`src/rtl/sat_pkg.sv`:
```
// Shared state encoding and default sizing for the SAT engine loader.
package sat_pkg;

  localparam int NUM_CLAUSES_DEF      = 8;
  localparam int NUM_VARS_DEF         = 8;
  localparam int NUM_LVLS_DEF         = 8;
  localparam int WIDTH_LVL_DEF        = 16;
  localparam int WIDTH_VAR_STATES_DEF = 19;
  localparam int WIDTH_LVL_STATES_DEF = 16;
  localparam int WAIT_MAX_DEF         = 4096;
  localparam int READBACK_DEF         = 1;

  typedef enum logic [3:0] {
    IDLE,
    WR_CL,
    WR_VS,
    WR_LS,
    START,
    WAIT,
    RD_REQ,
    RD_OUT,
    FIN
  } state_e;

  // A single-row array still needs a one-bit row index.
  function automatic int row_width(input int n);
    return (n > 1) ? $clog2(n) : 1;
  endfunction

endpackage

```
`src/rtl/onehot_dec.sv`:
```
// Binary-to-one-hot row decoder with enable; all-zero output when disabled.
module onehot_dec #(
  parameter int N = 8,
  parameter int W = 3
) (
  input  logic         en_i,
  input  logic [W-1:0] bin_i,
  output logic [N-1:0] onehot_o
);

  always_comb begin
    onehot_o = '0;
    for (int i = 0; i < N; i++) begin
      if (en_i && (bin_i == W'(i))) onehot_o[i] = 1'b1;
    end
  end

endmodule

```
`src/rtl/sat_engine_loader.sv`:
```
// Loads one bin of clauses and var/level state into the SAT core, starts it,
// waits for a verdict (with timeout) and optionally streams the clause array back.
//
// state  | meaning
// IDLE   | waiting for go_i; job inputs captured on go
// WR_CL  | accepting clause beats, one array row per beat
// WR_VS  | one-cycle write of all var states
// WR_LS  | one-cycle write of all level states
// START  | one-cycle start / base-level enable to the core
// WAIT   | waiting for done_core_i, bounded by WAIT_MAX
// RD_REQ | read strobe for the current row
// RD_OUT | readback beat held until rb_ready_i
// FIN    | one-cycle done pulse
module sat_engine_loader
  import sat_pkg::*;
#(
  parameter int NUM_CLAUSES      = NUM_CLAUSES_DEF,
  parameter int NUM_VARS         = NUM_VARS_DEF,
  parameter int NUM_LVLS         = NUM_LVLS_DEF,
  parameter int WIDTH_LVL        = WIDTH_LVL_DEF,
  parameter int WIDTH_VAR_STATES = WIDTH_VAR_STATES_DEF,
  parameter int WIDTH_LVL_STATES = WIDTH_LVL_STATES_DEF,
  parameter int WAIT_MAX         = WAIT_MAX_DEF,
  parameter int READBACK         = READBACK_DEF
) (
  input  logic                                 clk,
  input  logic                                 rst,
  input  logic                                 go_i,
  input  logic [WIDTH_LVL-1:0]                 cur_bin_num_i,
  input  logic [WIDTH_LVL-1:0]                 load_lvl_i,
  input  logic [WIDTH_LVL-1:0]                 base_lvl_i,
  input  logic [WIDTH_VAR_STATES*NUM_VARS-1:0] var_states_i,
  input  logic [WIDTH_LVL_STATES*NUM_LVLS-1:0] lvl_states_i,
  input  logic                                 cl_valid_i,
  output logic                                 cl_ready_o,
  input  logic [NUM_VARS*2-1:0]                cl_data_i,
  output logic [NUM_CLAUSES-1:0]               wr_carray_o,
  output logic [NUM_CLAUSES-1:0]               rd_carray_o,
  output logic [NUM_VARS*2-1:0]                clause_o,
  input  logic [NUM_VARS*2-1:0]                clause_i,
  output logic [NUM_VARS-1:0]                  wr_var_states_o,
  output logic [WIDTH_VAR_STATES*NUM_VARS-1:0] var_states_o,
  output logic [NUM_LVLS-1:0]                  wr_lvl_states_o,
  output logic [WIDTH_LVL_STATES*NUM_LVLS-1:0] lvl_states_o,
  output logic                                 start_core_o,
  output logic [WIDTH_LVL-1:0]                 cur_bin_num_o,
  output logic [WIDTH_LVL-1:0]                 load_lvl_o,
  output logic [WIDTH_LVL-1:0]                 base_lvl_o,
  output logic                                 base_lvl_en_o,
  input  logic                                 done_core_i,
  input  logic                                 sat_i,
  input  logic                                 unsat_i,
  output logic                                 rb_valid_o,
  input  logic                                 rb_ready_i,
  output logic [NUM_VARS*2-1:0]                rb_data_o,
  output logic                                 busy_o,
  output logic                                 done_o,
  output logic                                 sat_o,
  output logic                                 unsat_o,
  output logic                                 timeout_o
);

  localparam int ROW_W = row_width(NUM_CLAUSES);
  localparam int CNT_W = $clog2(WAIT_MAX) + 1;
  localparam logic [ROW_W-1:0] ROW_LAST = ROW_W'(NUM_CLAUSES - 1);
  localparam logic [CNT_W-1:0] CNT_LAST = CNT_W'(WAIT_MAX - 1);

  state_e                              state_q, state_d;
  logic [ROW_W-1:0]                    row_q, row_d;
  logic [CNT_W-1:0]                    cnt_q, cnt_d;
  logic [CNT_W-1:0]                    cnt_inc;
  logic [WIDTH_LVL-1:0]                cur_bin_q, cur_bin_d;
  logic [WIDTH_LVL-1:0]                load_lvl_q, load_lvl_d;
  logic [WIDTH_LVL-1:0]                base_lvl_q, base_lvl_d;
  logic [WIDTH_VAR_STATES*NUM_VARS-1:0] var_states_q, var_states_d;
  logic [WIDTH_LVL_STATES*NUM_LVLS-1:0] lvl_states_q, lvl_states_d;
  logic                                sat_q, sat_d;
  logic                                unsat_q, unsat_d;
  logic                                timeout_q, timeout_d;
  logic                                rb_valid_q, rb_valid_d;
  logic [NUM_VARS*2-1:0]               rb_data_q, rb_data_d;

  logic                                wr_beat;
  logic                                dec_en;
  logic [NUM_CLAUSES-1:0]              row_oh;

  assign cnt_inc = cnt_q + 1'b1;
  assign wr_beat = (state_q == WR_CL) && cl_valid_i;
  assign dec_en  = wr_beat || (state_q == RD_REQ);

  onehot_dec #(
    .N (NUM_CLAUSES),
    .W (ROW_W)
  ) u_row_dec (
    .en_i     (dec_en),
    .bin_i    (row_q),
    .onehot_o (row_oh)
  );

  always_comb begin
    state_d      = state_q;
    row_d        = row_q;
    cnt_d        = cnt_q;
    cur_bin_d    = cur_bin_q;
    load_lvl_d   = load_lvl_q;
    base_lvl_d   = base_lvl_q;
    var_states_d = var_states_q;
    lvl_states_d = lvl_states_q;
    sat_d        = sat_q;
    unsat_d      = unsat_q;
    timeout_d    = timeout_q;
    rb_valid_d   = rb_valid_q;
    rb_data_d    = rb_data_q;

    case (state_q)
      IDLE: begin
        if (go_i) begin
          cur_bin_d    = cur_bin_num_i;
          load_lvl_d   = load_lvl_i;
          base_lvl_d   = base_lvl_i;
          var_states_d = var_states_i;
          lvl_states_d = lvl_states_i;
          sat_d        = 1'b0;
          unsat_d      = 1'b0;
          timeout_d    = 1'b0;
          row_d        = '0;
          state_d      = WR_CL;
        end
      end
      WR_CL: begin
        if (cl_valid_i) begin
          if (row_q == ROW_LAST) begin
            row_d   = '0;
            state_d = WR_VS;
          end else begin
            row_d = row_q + 1'b1;
          end
        end
      end
      WR_VS: state_d = WR_LS;
      WR_LS: state_d = START;
      START: begin
        cnt_d   = '0;
        state_d = WAIT;
      end
      WAIT: begin
        if (done_core_i) begin
          sat_d   = sat_i;
          unsat_d = unsat_i;
          row_d   = '0;
          state_d = (READBACK != 0) ? RD_REQ : FIN;
        end else begin
          // Timeout fires as the count reaches WAIT_MAX-1, so done_o lands
          // exactly WAIT_MAX cycles after the start pulse.
          cnt_d = cnt_inc;
          if (cnt_inc >= CNT_LAST) begin
            timeout_d = 1'b1;
            state_d   = FIN;
          end
        end
      end
      RD_REQ: begin
        rb_data_d  = clause_i;
        rb_valid_d = 1'b1;
        state_d    = RD_OUT;
      end
      RD_OUT: begin
        if (rb_ready_i) begin
          rb_valid_d = 1'b0;
          if (row_q == ROW_LAST) begin
            row_d   = '0;
            state_d = FIN;
          end else begin
            row_d   = row_q + 1'b1;
            state_d = RD_REQ;
          end
        end
      end
      FIN:     state_d = IDLE;
      default: state_d = IDLE;
    endcase
  end

  always_ff @(posedge clk or posedge rst) begin
    if (rst) begin
      state_q      <= IDLE;
      row_q        <= '0;
      cnt_q        <= '0;
      cur_bin_q    <= '0;
      load_lvl_q   <= '0;
      base_lvl_q   <= '0;
      var_states_q <= '0;
      lvl_states_q <= '0;
      sat_q        <= 1'b0;
      unsat_q      <= 1'b0;
      timeout_q    <= 1'b0;
      rb_valid_q   <= 1'b0;
      rb_data_q    <= '0;
    end else begin
      state_q      <= state_d;
      row_q        <= row_d;
      cnt_q        <= cnt_d;
      cur_bin_q    <= cur_bin_d;
      load_lvl_q   <= load_lvl_d;
      base_lvl_q   <= base_lvl_d;
      var_states_q <= var_states_d;
      lvl_states_q <= lvl_states_d;
      sat_q        <= sat_d;
      unsat_q      <= unsat_d;
      timeout_q    <= timeout_d;
      rb_valid_q   <= rb_valid_d;
      rb_data_q    <= rb_data_d;
    end
  end

  // Clause writes follow the feed handshake in the same cycle.
  assign wr_carray_o     = (state_q == WR_CL) ? row_oh : '0;
  assign rd_carray_o     = (state_q == RD_REQ) ? row_oh : '0;
  assign clause_o        = wr_beat ? cl_data_i : '0;
  assign cl_ready_o      = (state_q == WR_CL);
  assign wr_var_states_o = {NUM_VARS{state_q == WR_VS}};
  assign wr_lvl_states_o = {NUM_LVLS{state_q == WR_LS}};
  assign var_states_o    = var_states_q;
  assign lvl_states_o    = lvl_states_q;
  assign start_core_o    = (state_q == START);
  assign base_lvl_en_o   = (state_q == START);
  assign cur_bin_num_o   = cur_bin_q;
  assign load_lvl_o      = load_lvl_q;
  assign base_lvl_o      = base_lvl_q;
  assign rb_valid_o      = rb_valid_q;
  assign rb_data_o       = rb_data_q;
  assign busy_o          = (state_q != IDLE);
  assign done_o          = (state_q == FIN);
  assign sat_o           = sat_q;
  assign unsat_o         = unsat_q;
  assign timeout_o       = timeout_q;

endmodule

```
`config.mk`:
```
export PLATFORM = ihp-sg13g2
export DESIGN_NAME = sat_engine_loader
export DESIGN_NICKNAME = d
export VERILOG_FILES = /design/src/rtl/sat_pkg.sv /design/src/rtl/onehot_dec.sv /design/src/rtl/sat_engine_loader.sv
export SDC_FILE = /design/constraint.sdc
export NUM_CORES = 1
export LEC_CHECK = 0
export ABC_CLOCK_PERIOD_IN_PS = 6600
export BUFFER_PORTS_ARGS = -buffer_cell sg13g2_buf_2
export CAP_MARGIN = 20
export CORE_MARGIN = 35
export CORE_UTILIZATION = 30
export DETAILED_ROUTE_END_ITERATION = 10
export PLACE_DENSITY = 0.67
export REMOVE_ABC_BUFFERS = 1
export SLEW_MARGIN = 30
export SYNTH_ARGS = -nofsm -noshare
export SYNTH_HDL_FRONTEND = slang
export SYNTH_SLANG_ARGS = --single-unit
```
`constraint.sdc`:
```
create_clock -name clk -period 6.6 [get_ports clk]
set_input_delay 0.66 -clock clk [delete_from_list [all_inputs] [get_ports clk]]
set_output_delay 0.66 -clock clk [all_outputs]
set_load 0.05 [all_outputs]
```
==> impl_metrics.toml, run 1 <==
[status]
run_status = "finished clean"

[floorplanning]
num_tap_cells = 0
placementRows = 79
core_area_mm2 = 0.0900
floorplan.io_pins = 769
die_y_um = 372
fp.dieArea_mm2 = 0.138
start_util_pct = 30.3
dieWidth_um = 372

[place]
port_buffers = 768
placer_congestion = 0.665
dp_cells = 1788
placed_area_mm2 = 0.0339
dp_hpwl_um = 78700

[finish]
finalNonFillerCells = 1845
fin_area_mm2 = 0.0365
nets = 2213
antenna-diode-count = 0
area_growth_pct = 33.7
final_layout_size_suffix_gt1_share_pct = 45.1

[clocking]
htree_num_levels = 3
tritoncts.num_buffers = 55
cts_num_sinks = 368
cts-resized-gates = 0
cts_buffer_depth = 3
cts_tree = "done"
post_cts.repair.setup_buffers = 0
cts.hold.buffers_added = 0
clkTransAtPathRegs_ns = 0.02
clock-root-buffer = "buf_16"
clkLatencyLatePin_ns = 0.28

[global_route]
first_global_vias = 11900
antenna_violations_before_repair = 0
globalRouteOverflowTotal = 0
grt_util_all_layers_pct = 8.18
grt_pass1_wl_um = 119000
grt_start_max_net_pins = 9

[sta]
clock-skew-final_ns = 0.00538
fmax_mhz = 405
fanout_violations = 0
worst_max_slew_pin_slew_ns = 0.561
grt_setup_unrepaired = "no"
finalWorstPathRequiredPeriod_ns = 2.47
finalSetupTns_ns = 0
report.final.slew_viol_count = 0
hold_viol = 0
setup_viol = 0
worst_slew_margin_rel_pct = 77.6
timing.final.crit_share_pct = 37.4

[synth]
proportion_of_netlist_area_held_by_the_largest_area_contributor_pct = 66.1
post_synth_inst_count = 970
synth_top_cells_by_count = "dfrbpq_1 (368), mux2_1 (347), buf_8 (36), and2_1 (24)"
yosys_warnings = 1
synth_seq_cells = 368
synth_top_area_cell = "dfrbpq_1"
yosys.cell_types.count = 35
synth.most_common_cell = "dfrbpq_1"
synth_seq_area_share_pct = 66.1
yosys-top-cells-area = "dfrbpq_1 (66%), mux2_1 (23%), buf_8 (3.1%)"
syn-cell-area_mm2 = 0.0273
yosys_most_used_dff = "dfrbpq_1"
synth.avg_cell_area_um2 = 28.1

[detailed_routing]
dr.first_iter.drc_count = 575
postRouteAntennaNets = 0
drt-pass1-iter-count = 4
routed_length_on_metal2_um = 45900
via_count = 10800
drt-total-wl_um = 91000
wire_per_inst_um = 49.3
post-route-drc-count = 0
vias_per_cell = 5.87
wl_metal4_um = 1270
topRoutingLayerUsed = "Metal5"
metal3_length_um = 43700

[power]
p_sw_mw = 3.92
switching_share_pct = 35.3
p_leak_nw = 3660
p_int_mw = 7.20
power.clock.fraction_pct = 17.3
p_seq_share_pct = 44.2
p_total_mw = 11.1
power_frac_comb_pct = 38.5
ir_worst_vdd_mv = 3.89
power_per_cell_area_mw_per_mm2 = 305

[hold_path]
hold_path_depth = 2
timing.hold.worst.class = "register to register"
hold_path_startpoint = "timeout_o$_DFFE_PP0P_"
worstHoldEndpoint = "timeout_o$_DFFE_PP0P_"

[worst_setup_path]
reg2reg_launch_point = "state_q[0]$_DFFE_PP0P_"
flop2flop_setup_slack_ns = 4.14
critical_path_peak_fanout = 8
worstPathCellList = "buf_2, and3_1, buf_1, buf_1, buf_1, buf_1, buf_1, buf_1, mux2_1"
critical_path.most_common_cell = "buf_1"
worst_r2r_path_depth = 9
worst_path_max_delay_cell = "buf_1"
timing.critical_path.arrival_ns = 2.63
cp-start-kind = "primary input"
worstSetupEndpointType = "register"
cp_data_required_time_ns = 6.76
crit_path_max_incr_delay_ns = 0.28
startpoint = "go_i"
crit-reg2reg-capture = "lvl_states_o[105]$_DFFE_PP0P_"
type_of_the_worst_setup_path = "primary input to register"

[flow_run]
timing.max_cap.violations = 0
## per-stage QoR
stage | utilization (%) | hold WS [ns] | setup WS [ns]
6_report | 40.5 | 0.290 | 4.13
5_1_grt | 40.5 | 0.321 | 3.90
4_1_cts | 40.5 | 0.294 | 4.11
3_5_place_dp | 37.7 | 0.289 | 3.79
3_3_place_gp | 37.7 | 0.279 | 3.89
2_1_floorplan | - | 0.283 | -0.462
## area by class of cell
cell class | count | area, um^2
clock buffers | 57 | 2590
fillers | 5247 | 53500
inverters | 13 | 72.6
multi-input cells | 514 | 7920
flip-flops and latches | 368 | 18000
repair buffers | 893 | 7870
## critical path, delay by kind of cell
kind	cells	cell delay [ns]
multiplexers	1	0.22
buffers and inverters	7	1.50
AND/OR/NAND/NOR	1	0.24
## layout by cell type (no fill, tap or decap), types with 2 or more instances in the layout
cell,count
xor2_1,8
nor3_1,12
and2_1,24
dfrbpq_1,368
and3_1,3
nor2b_2,2
a21o_1,6
or2_1,2
buf_2,768
nor2_1,22
nand3_1,17
and4_1,2
o21ai_1,14
nand4_1,8
inv_1,12
buf_16,57
nand2b_1,4
a21oi_1,8
or3_1,2
nand2_1,17
nor3_2,2
nor4_1,6
buf_1,125
mux2_1,347
## per-layer routing
metal   vias up  GRT usage [%]
Metal3      159           14.2
Metal4        4        0.00606
Metal1     5454              -
Metal2     5209           18.9
Metal5        -         0.0517
## logic make-up after synthesis
kind of cell / after synthesis / share of synthesized area (%)
buffers and inverters: 88 / 4.91
xor gates and xnor gates: 8 / 0.426
AOI/OAI and AO/OA: 30 / 1.10
DFF: 368 / 66.1
muxes: 347 / 23.1
and+or+nand+nor: 129 / 4.42
## state kept, by name, summed over array words and instances (netlist names)
name	count
timeout_o	1
base_lvl_o	16
load_lvl_o	16
state_q	4
unsat_o	1
rb_data_o	16
rb_valid_o	1
cnt_q	13
lvl_states_o	128
sat_o	1
row_q	3
cur_bin_num_o	16
var_states_o	152
## how the worst max path moves through the flow
| stage | to | depth (start not counted) | slack, ns |
|---|---|---|---|
| floorplan | base_lvl_o[0]$_DFFE_PP0P_ | 1 | -0.46 |
| global placement | var_states_o[128]$_DFFE_PP0P_ | 9 | 3.89 |
| detailed placement | var_states_o[70]$_DFFE_PP0P_ | 9 | 3.79 |
| CTS | var_states_o[6]$_DFFE_PP0P_ | 9 | 4.11 |
| global route | var_states_o[6]$_DFFE_PP0P_ | 9 | 3.90 |
| finish | lvl_states_o[105]$_DFFE_PP0P_ | 9 | 4.13 |
## power groups by stage
stage / clock network [mW] / registers, mW / logic (mW)
after CTS: 1.94 / 4.92 / 4.32
after detailed placement: 0 / 4.93 / 4.31
after global routing: 2.01 / 5.00 / 4.47
after global placement: 0 / 4.92 / 4.28
after floorplan: 0 / 6.64 / 1.97
final: 1.93 / 4.91 / 4.28
Note: power is estimated with default switching activity, not from simulation.
==> run 2: changes to the inputs <==
ABC_CLOCK_PERIOD_IN_PS = 2520   (was 6600)
PLACE_DENSITY = 0.65   (was 0.67)
clock period = 2.52 ns   (was 6.6 ns; I/O delays follow)
==> impl_metrics.toml, run 2 (synthesis gave the netlist of run 1 again) <==
[status]
run_status = "finished clean"

[floorplanning]
fp.dieArea_mm2 = 0.138
dieWidth_um = 372
start_util_pct = 30.3
core_area_mm2 = 0.0900
num_tap_cells = 0
die_y_um = 372
floorplan.io_pins = 769
placementRows = 79

[finish]
seqCellArea_mm2 = 0.0180
fin_area_mm2 = 0.0367
flip_flop_count_of_the_largest_register_after_layout = 152
nets = 2234
utilization_pct = 40.8
antenna-diode-count = 0
area_growth_pct = 34.5
layout.filler_cells = 5252
area_occupied_by_multi_input_gates_mm2 = 0.00792
final_common_cell = "buf_2"
layout_common_cells = "buf_2 (779), dfrbpq_1 (368), mux2_1 (347)"
finalNonFillerCells = 1866
final_layout_size_suffix_gt1_share_pct = 45.4

[worst_setup_path]
worstSetupEndpointType = "output pin"
cp-start-kind = "register"
flop2flop_setup_slack_ns = 0.77
type_of_the_worst_setup_path = "register to output pin"
path_buf_inv = 4
critical-path-top-delay-family = "buffers and inverters"
critical_path_peak_fanout = 8
cp.depth = 8
worst_r2r_path_depth = 8
worstPathCellList = "buf_1, buf_1, nor2b_2, and2_1, and2_1, buf_1, and2_1, buf_2"
crit_path_max_incr_delay_ns = 0.18
timing.critical_path.arrival_ns = 1.75
worst_path_max_delay_cell = "dfrbpq_1"
cp_data_required_time_ns = 2.27

[detailed_routing]
drt-total-wl_um = 93100
post-route-drc-count = 0
routed_length_on_metal2_um = 46900
wire_per_inst_um = 49.9
drt-pass1-iter-count = 4
dr.first_iter.drc_count = 518
vias_per_cell = 5.90
via_count = 11000
metal3_length_um = 45000
postRouteAntennaNets = 0
wl_metal4_um = 1140

[power]
p_leak_nw = 3640
power_per_cell_area_mw_per_mm2 = 796
ir_worst_vdd_mv = 7.60

[sta]
fanout_violations = 0
worst_max_slew_pin_slew_ns = 0.633
hold_viol = 0
clock-skew-final_ns = 0.00882
fmax_mhz = 499
post-route-worst-setup-slack_ns = 0.517
finalWorstPathRequiredPeriod_ns = 2.00
report.final.slew_viol_count = 0
timing.final.crit_share_pct = 79.5
worst_slew_margin_rel_pct = 74.8
setup_viol = 0
finalSetupTns_ns = 0
grt_setup_unrepaired = "no"

[global_route]
antenna_violations_before_repair = 0
globalRouteOverflowTotal = 0
first_global_vias = 12100
grt_pass1_wl_um = 121000
grt_start_max_net_pins = 9
grt_util_all_layers_pct = 8.36

[clocking]
cts_num_sinks = 368
tritoncts.num_buffers = 55
clkTransAtPathRegs_ns = 0.02
cts_tree = "done"
cts-resized-gates = 0
cts.hold.buffers_added = 0
clock-root-buffer = "buf_16"
post_cts.repair.setup_buffers = 0
cts_buffer_depth = 3
htree_num_levels = 3
clkLatencyLatePin_ns = 0.28

[flow_run]
timing.max_cap.violations = 0

[hold_path]
hold_path_depth = 2
timing.hold.worst.class = "primary input to register"

[place]
dp_hpwl_um = 80400
placer_congestion = 0.684
dp_slack_ns = 0.770
port_buffers = 768
dp_cells = 1809
placed_area_mm2 = 0.0341
## run 2: cell count changes in the layout (fill, tap and decap cells not counted)
cell   previous run  this run
buf_2           768       779
buf_8             0         3
buf_1           125       132
## run 2: through the flow
step,total power [mW],hold slack [ns]
final,29.2,0.157
after global routing,30.1,0.0928
after floorplan,21.9,0.283
after global placement,24.1,0.279
after detailed placement,24.2,0.285
after CTS,29.3,0.0942
## run 2: cell type report
cell class              count  area share [%]
flip-flops and latches    368            49.1
inverters                  13           0.198
clock buffers              57            7.05
multi-input cells         514            21.6
repair buffers            914            22.1
## run 2: worst paths after layout
check | from | end
worst max-delay path | state_q[1]$_DFFE_PP0P_ | clause_o[10]
worst min-delay path | lvl_states_i[58] | lvl_states_o[58]$_DFFE_PP0P_
worst max register to register | state_q[0]$_DFFE_PP0P_ | var_states_o[102]$_DFFE_PP0P_
worst min register to register | sat_o$_DFFE_PP0P_ | sat_o$_DFFE_PP0P_
max in group asynchronous | rst | var_states_o[43]$_DFFE_PP0P_
min in group asynchronous | rst | var_states_o[17]$_DFFE_PP0P_
## run 2: worst reg2reg max path: stages, from the launching register on
cell and delay (ns):
dfrbpq_1 0.21, buf_1 0.17, nor2_1 0.16, and3_1 0.22, buf_8 0.12, buf_2 0.13
buf_1 0.23, buf_1 0.21, mux2_1 0.19
## run 2: metal layers
metal,GRT usage (%),share of wire [%]
Metal5,0,0
Metal2,19.0,50
Metal4,0.0879,1.2
Metal3,14.7,48
## run 2: where the power goes
group	total, mW	switching (mW)	internal (mW)
logic	11.3	7.53	3.77
clock network	5.04	1.75	3.29
registers	12.9	1.03	11.8
==> run 3: changes to the inputs <==
ABC_CLOCK_PERIOD_IN_PS = 1810   (was 2520)
PLACE_DENSITY = 0.67   (was 0.65)
clock period = 1.81 ns   (was 2.52 ns; I/O delays follow)
==> impl_metrics.toml, run 3 (synthesis gave the netlist of run 1 again) <==
[clocking]
clkLatencyLatePin_ns = 0.29
tritoncts.num_buffers = 55
htree_num_levels = 3
cts_num_sinks = 368
clock-root-buffer = "buf_16"
cts_buffer_depth = 3
clkTransAtPathRegs_ns = 0.03
cts_tree = "done"

[sta]
worst_max_slew_pin_slew_ns = 0.308
timing.final.crit_share_pct = 93.7
finalWorstPathRequiredPeriod_ns = 1.70
clock-skew-final_ns = 0.0108
hold_viol = 0
worst_slew_margin_rel_pct = 87.7
fmax_mhz = 590
fanout_violations = 0
report.final.slew_viol_count = 0
grt_setup_unrepaired = "no"
setup_viol = 0
finalSetupTns_ns = 0

[hold_path]
hold_path_startpoint = "sat_i"
worstHoldEndpoint = "sat_o$_DFFE_PP0P_"
timing.hold.worst.class = "primary input to register"
hold_path_depth = 3

[finish]
layout_common_cells = "buf_2 (791), dfrbpq_1 (368), mux2_1 (347)"
flip_flop_count_of_the_largest_register_after_layout = 152
layout.filler_cells = 5251
antenna-diode-count = 0
area_growth_pct = 35.2
final_common_cell = "buf_2"
finalNonFillerCells = 1881
final_layout_size_suffix_gt1_share_pct = 46.0
nets = 2249

[worst_setup_path]
startpoint = "state_q[1]$_DFFE_PP0P_"
crit-reg2reg-capture = "lvl_states_o[70]$_DFFE_PP0P_"
worstPathCellList = "buf_2, nor2b_2, and2_2, and2_1, buf_2, and2_1, buf_2"
critical_path.most_common_cell = "buf_2"
worst_path_max_delay_cell = "dfrbpq_1"
worst_r2r_path_depth = 6
type_of_the_worst_setup_path = "register to output pin"
timing.critical_path.arrival_ns = 1.51
worstSetupEndpointType = "output pin"
critical_path_peak_fanout = 8
cp_data_required_time_ns = 1.63
flop2flop_setup_slack_ns = 0.35
reg2reg_launch_point = "state_q[1]$_DFFE_PP0P_"
cp-start-kind = "register"
crit_path_max_incr_delay_ns = 0.23

[detailed_routing]
vias_per_cell = 5.81
postRouteAntennaNets = 0
via_count = 10900
drt-total-wl_um = 91900
dr.first_iter.drc_count = 480
post-route-drc-count = 0
drt-pass1-iter-count = 4
wire_per_inst_um = 48.8

[floorplanning]
start_util_pct = 30.3
core_area_mm2 = 0.0900
placementRows = 79
floorplan.io_pins = 769
die_y_um = 372
dieWidth_um = 372
fp.dieArea_mm2 = 0.138
num_tap_cells = 0

[power]
switching_share_pct = 35.2
p_leak_nw = 3630
p_sw_mw = 14.3
p_seq_share_pct = 44.0
power.clock.fraction_pct = 17.1
p_int_mw = 26.3
power_per_cell_area_mw_per_mm2 = 1100
power_frac_comb_pct = 38.8
ir_worst_vdd_mv = 10.7

[global_route]
globalRouteOverflowTotal = 0
grt_start_max_net_pins = 9
grt_util_all_layers_pct = 8.25
antenna_violations_before_repair = 0
first_global_vias = 12100
grt_pass1_wl_um = 120000

[place]
dp_cells = 1823
dp_hpwl_um = 79500
placer_congestion = 0.674
port_buffers = 768

[status]
run_status = "finished clean"

[flow_run]
timing.max_cap.violations = 0
run 3: how the worst max path moves through the flow:
| stage | to | slack (ns) | cells after the start |
|---|---|---|---|
| 2_1_floorplan | base_lvl_o[0]$_DFFE_PP0P_ | -4.77 | 1 |
| 3_3_place_gp | clause_o[5] | 0.37 | 7 |
| 3_5_place_dp | clause_o[5] | 0.35 | 7 |
| 4_1_cts | wr_carray_o[4] | 0.004 | 7 |
| 5_1_grt | wr_carray_o[5] | 0.02 | 7 |
| 6_report | clause_o[5] | 0.11 | 7 |
run 3: critical path, delay by kind of cell (launching register included):
family | cells | cell delay [ns]
simple gates | 4 | 0.55
buf+inv | 3 | 0.44
flops | 1 | 0.23
run 3: routing by layer:
layer / vias up / wire length, um / global-route usage (%)
Metal5: - / 25 / 0
Metal4: 10 / 946 / 0.0273
Metal3: 127 / 44400 / 14.6
Metal2: 5256 / 46500 / 18.8
Metal1: 5527 / - / -
run 3: layout make-up:
class                      instances  area [um^2]  area share (%)
inverter                          13         72.6           0.197
sequential                       368        18000            48.9
multi-input combinational        514         7930            21.5
clock buffer                      57         2590            7.01
timing repair buffer             929         8270            22.4
run 3: repair_timing:
action                                  4_1_cts  5_1_grt
gates resized for setup                       1        6
hold buffers                                  1        0
endpoints found under the setup margin        2       18
hold endpoints to repair                      1        0
setup buffers                                 0        0
run 3: through the flow:
stage               utilization, %  setup slack, ns  total power [mW]  cell area [um^2]  hold slack, ns
floorplan                        -            -4.77              29.5             26000           0.283
global placement              38.1            0.368              33.6             34300           0.284
detailed placement            38.1            0.346              33.8             34300           0.282
CTS                           41.0          0.00402              40.8             36900        0.000358
global route                  41.0           0.0249              42.0             36900         0.00238
finish                        41.0            0.114              40.6             36900          0.0818
run 3: power groups by stage:
stage	sequential (mW)	clock, mW	combinational (mW)
2_1_floorplan	24.1	0	5.33
3_3_place_gp	17.9	0	15.7
3_5_place_dp	17.9	0	15.8
4_1_cts	17.9	7.04	15.9
5_1_grt	18.2	7.33	16.4
6_report	17.9	6.97	15.8
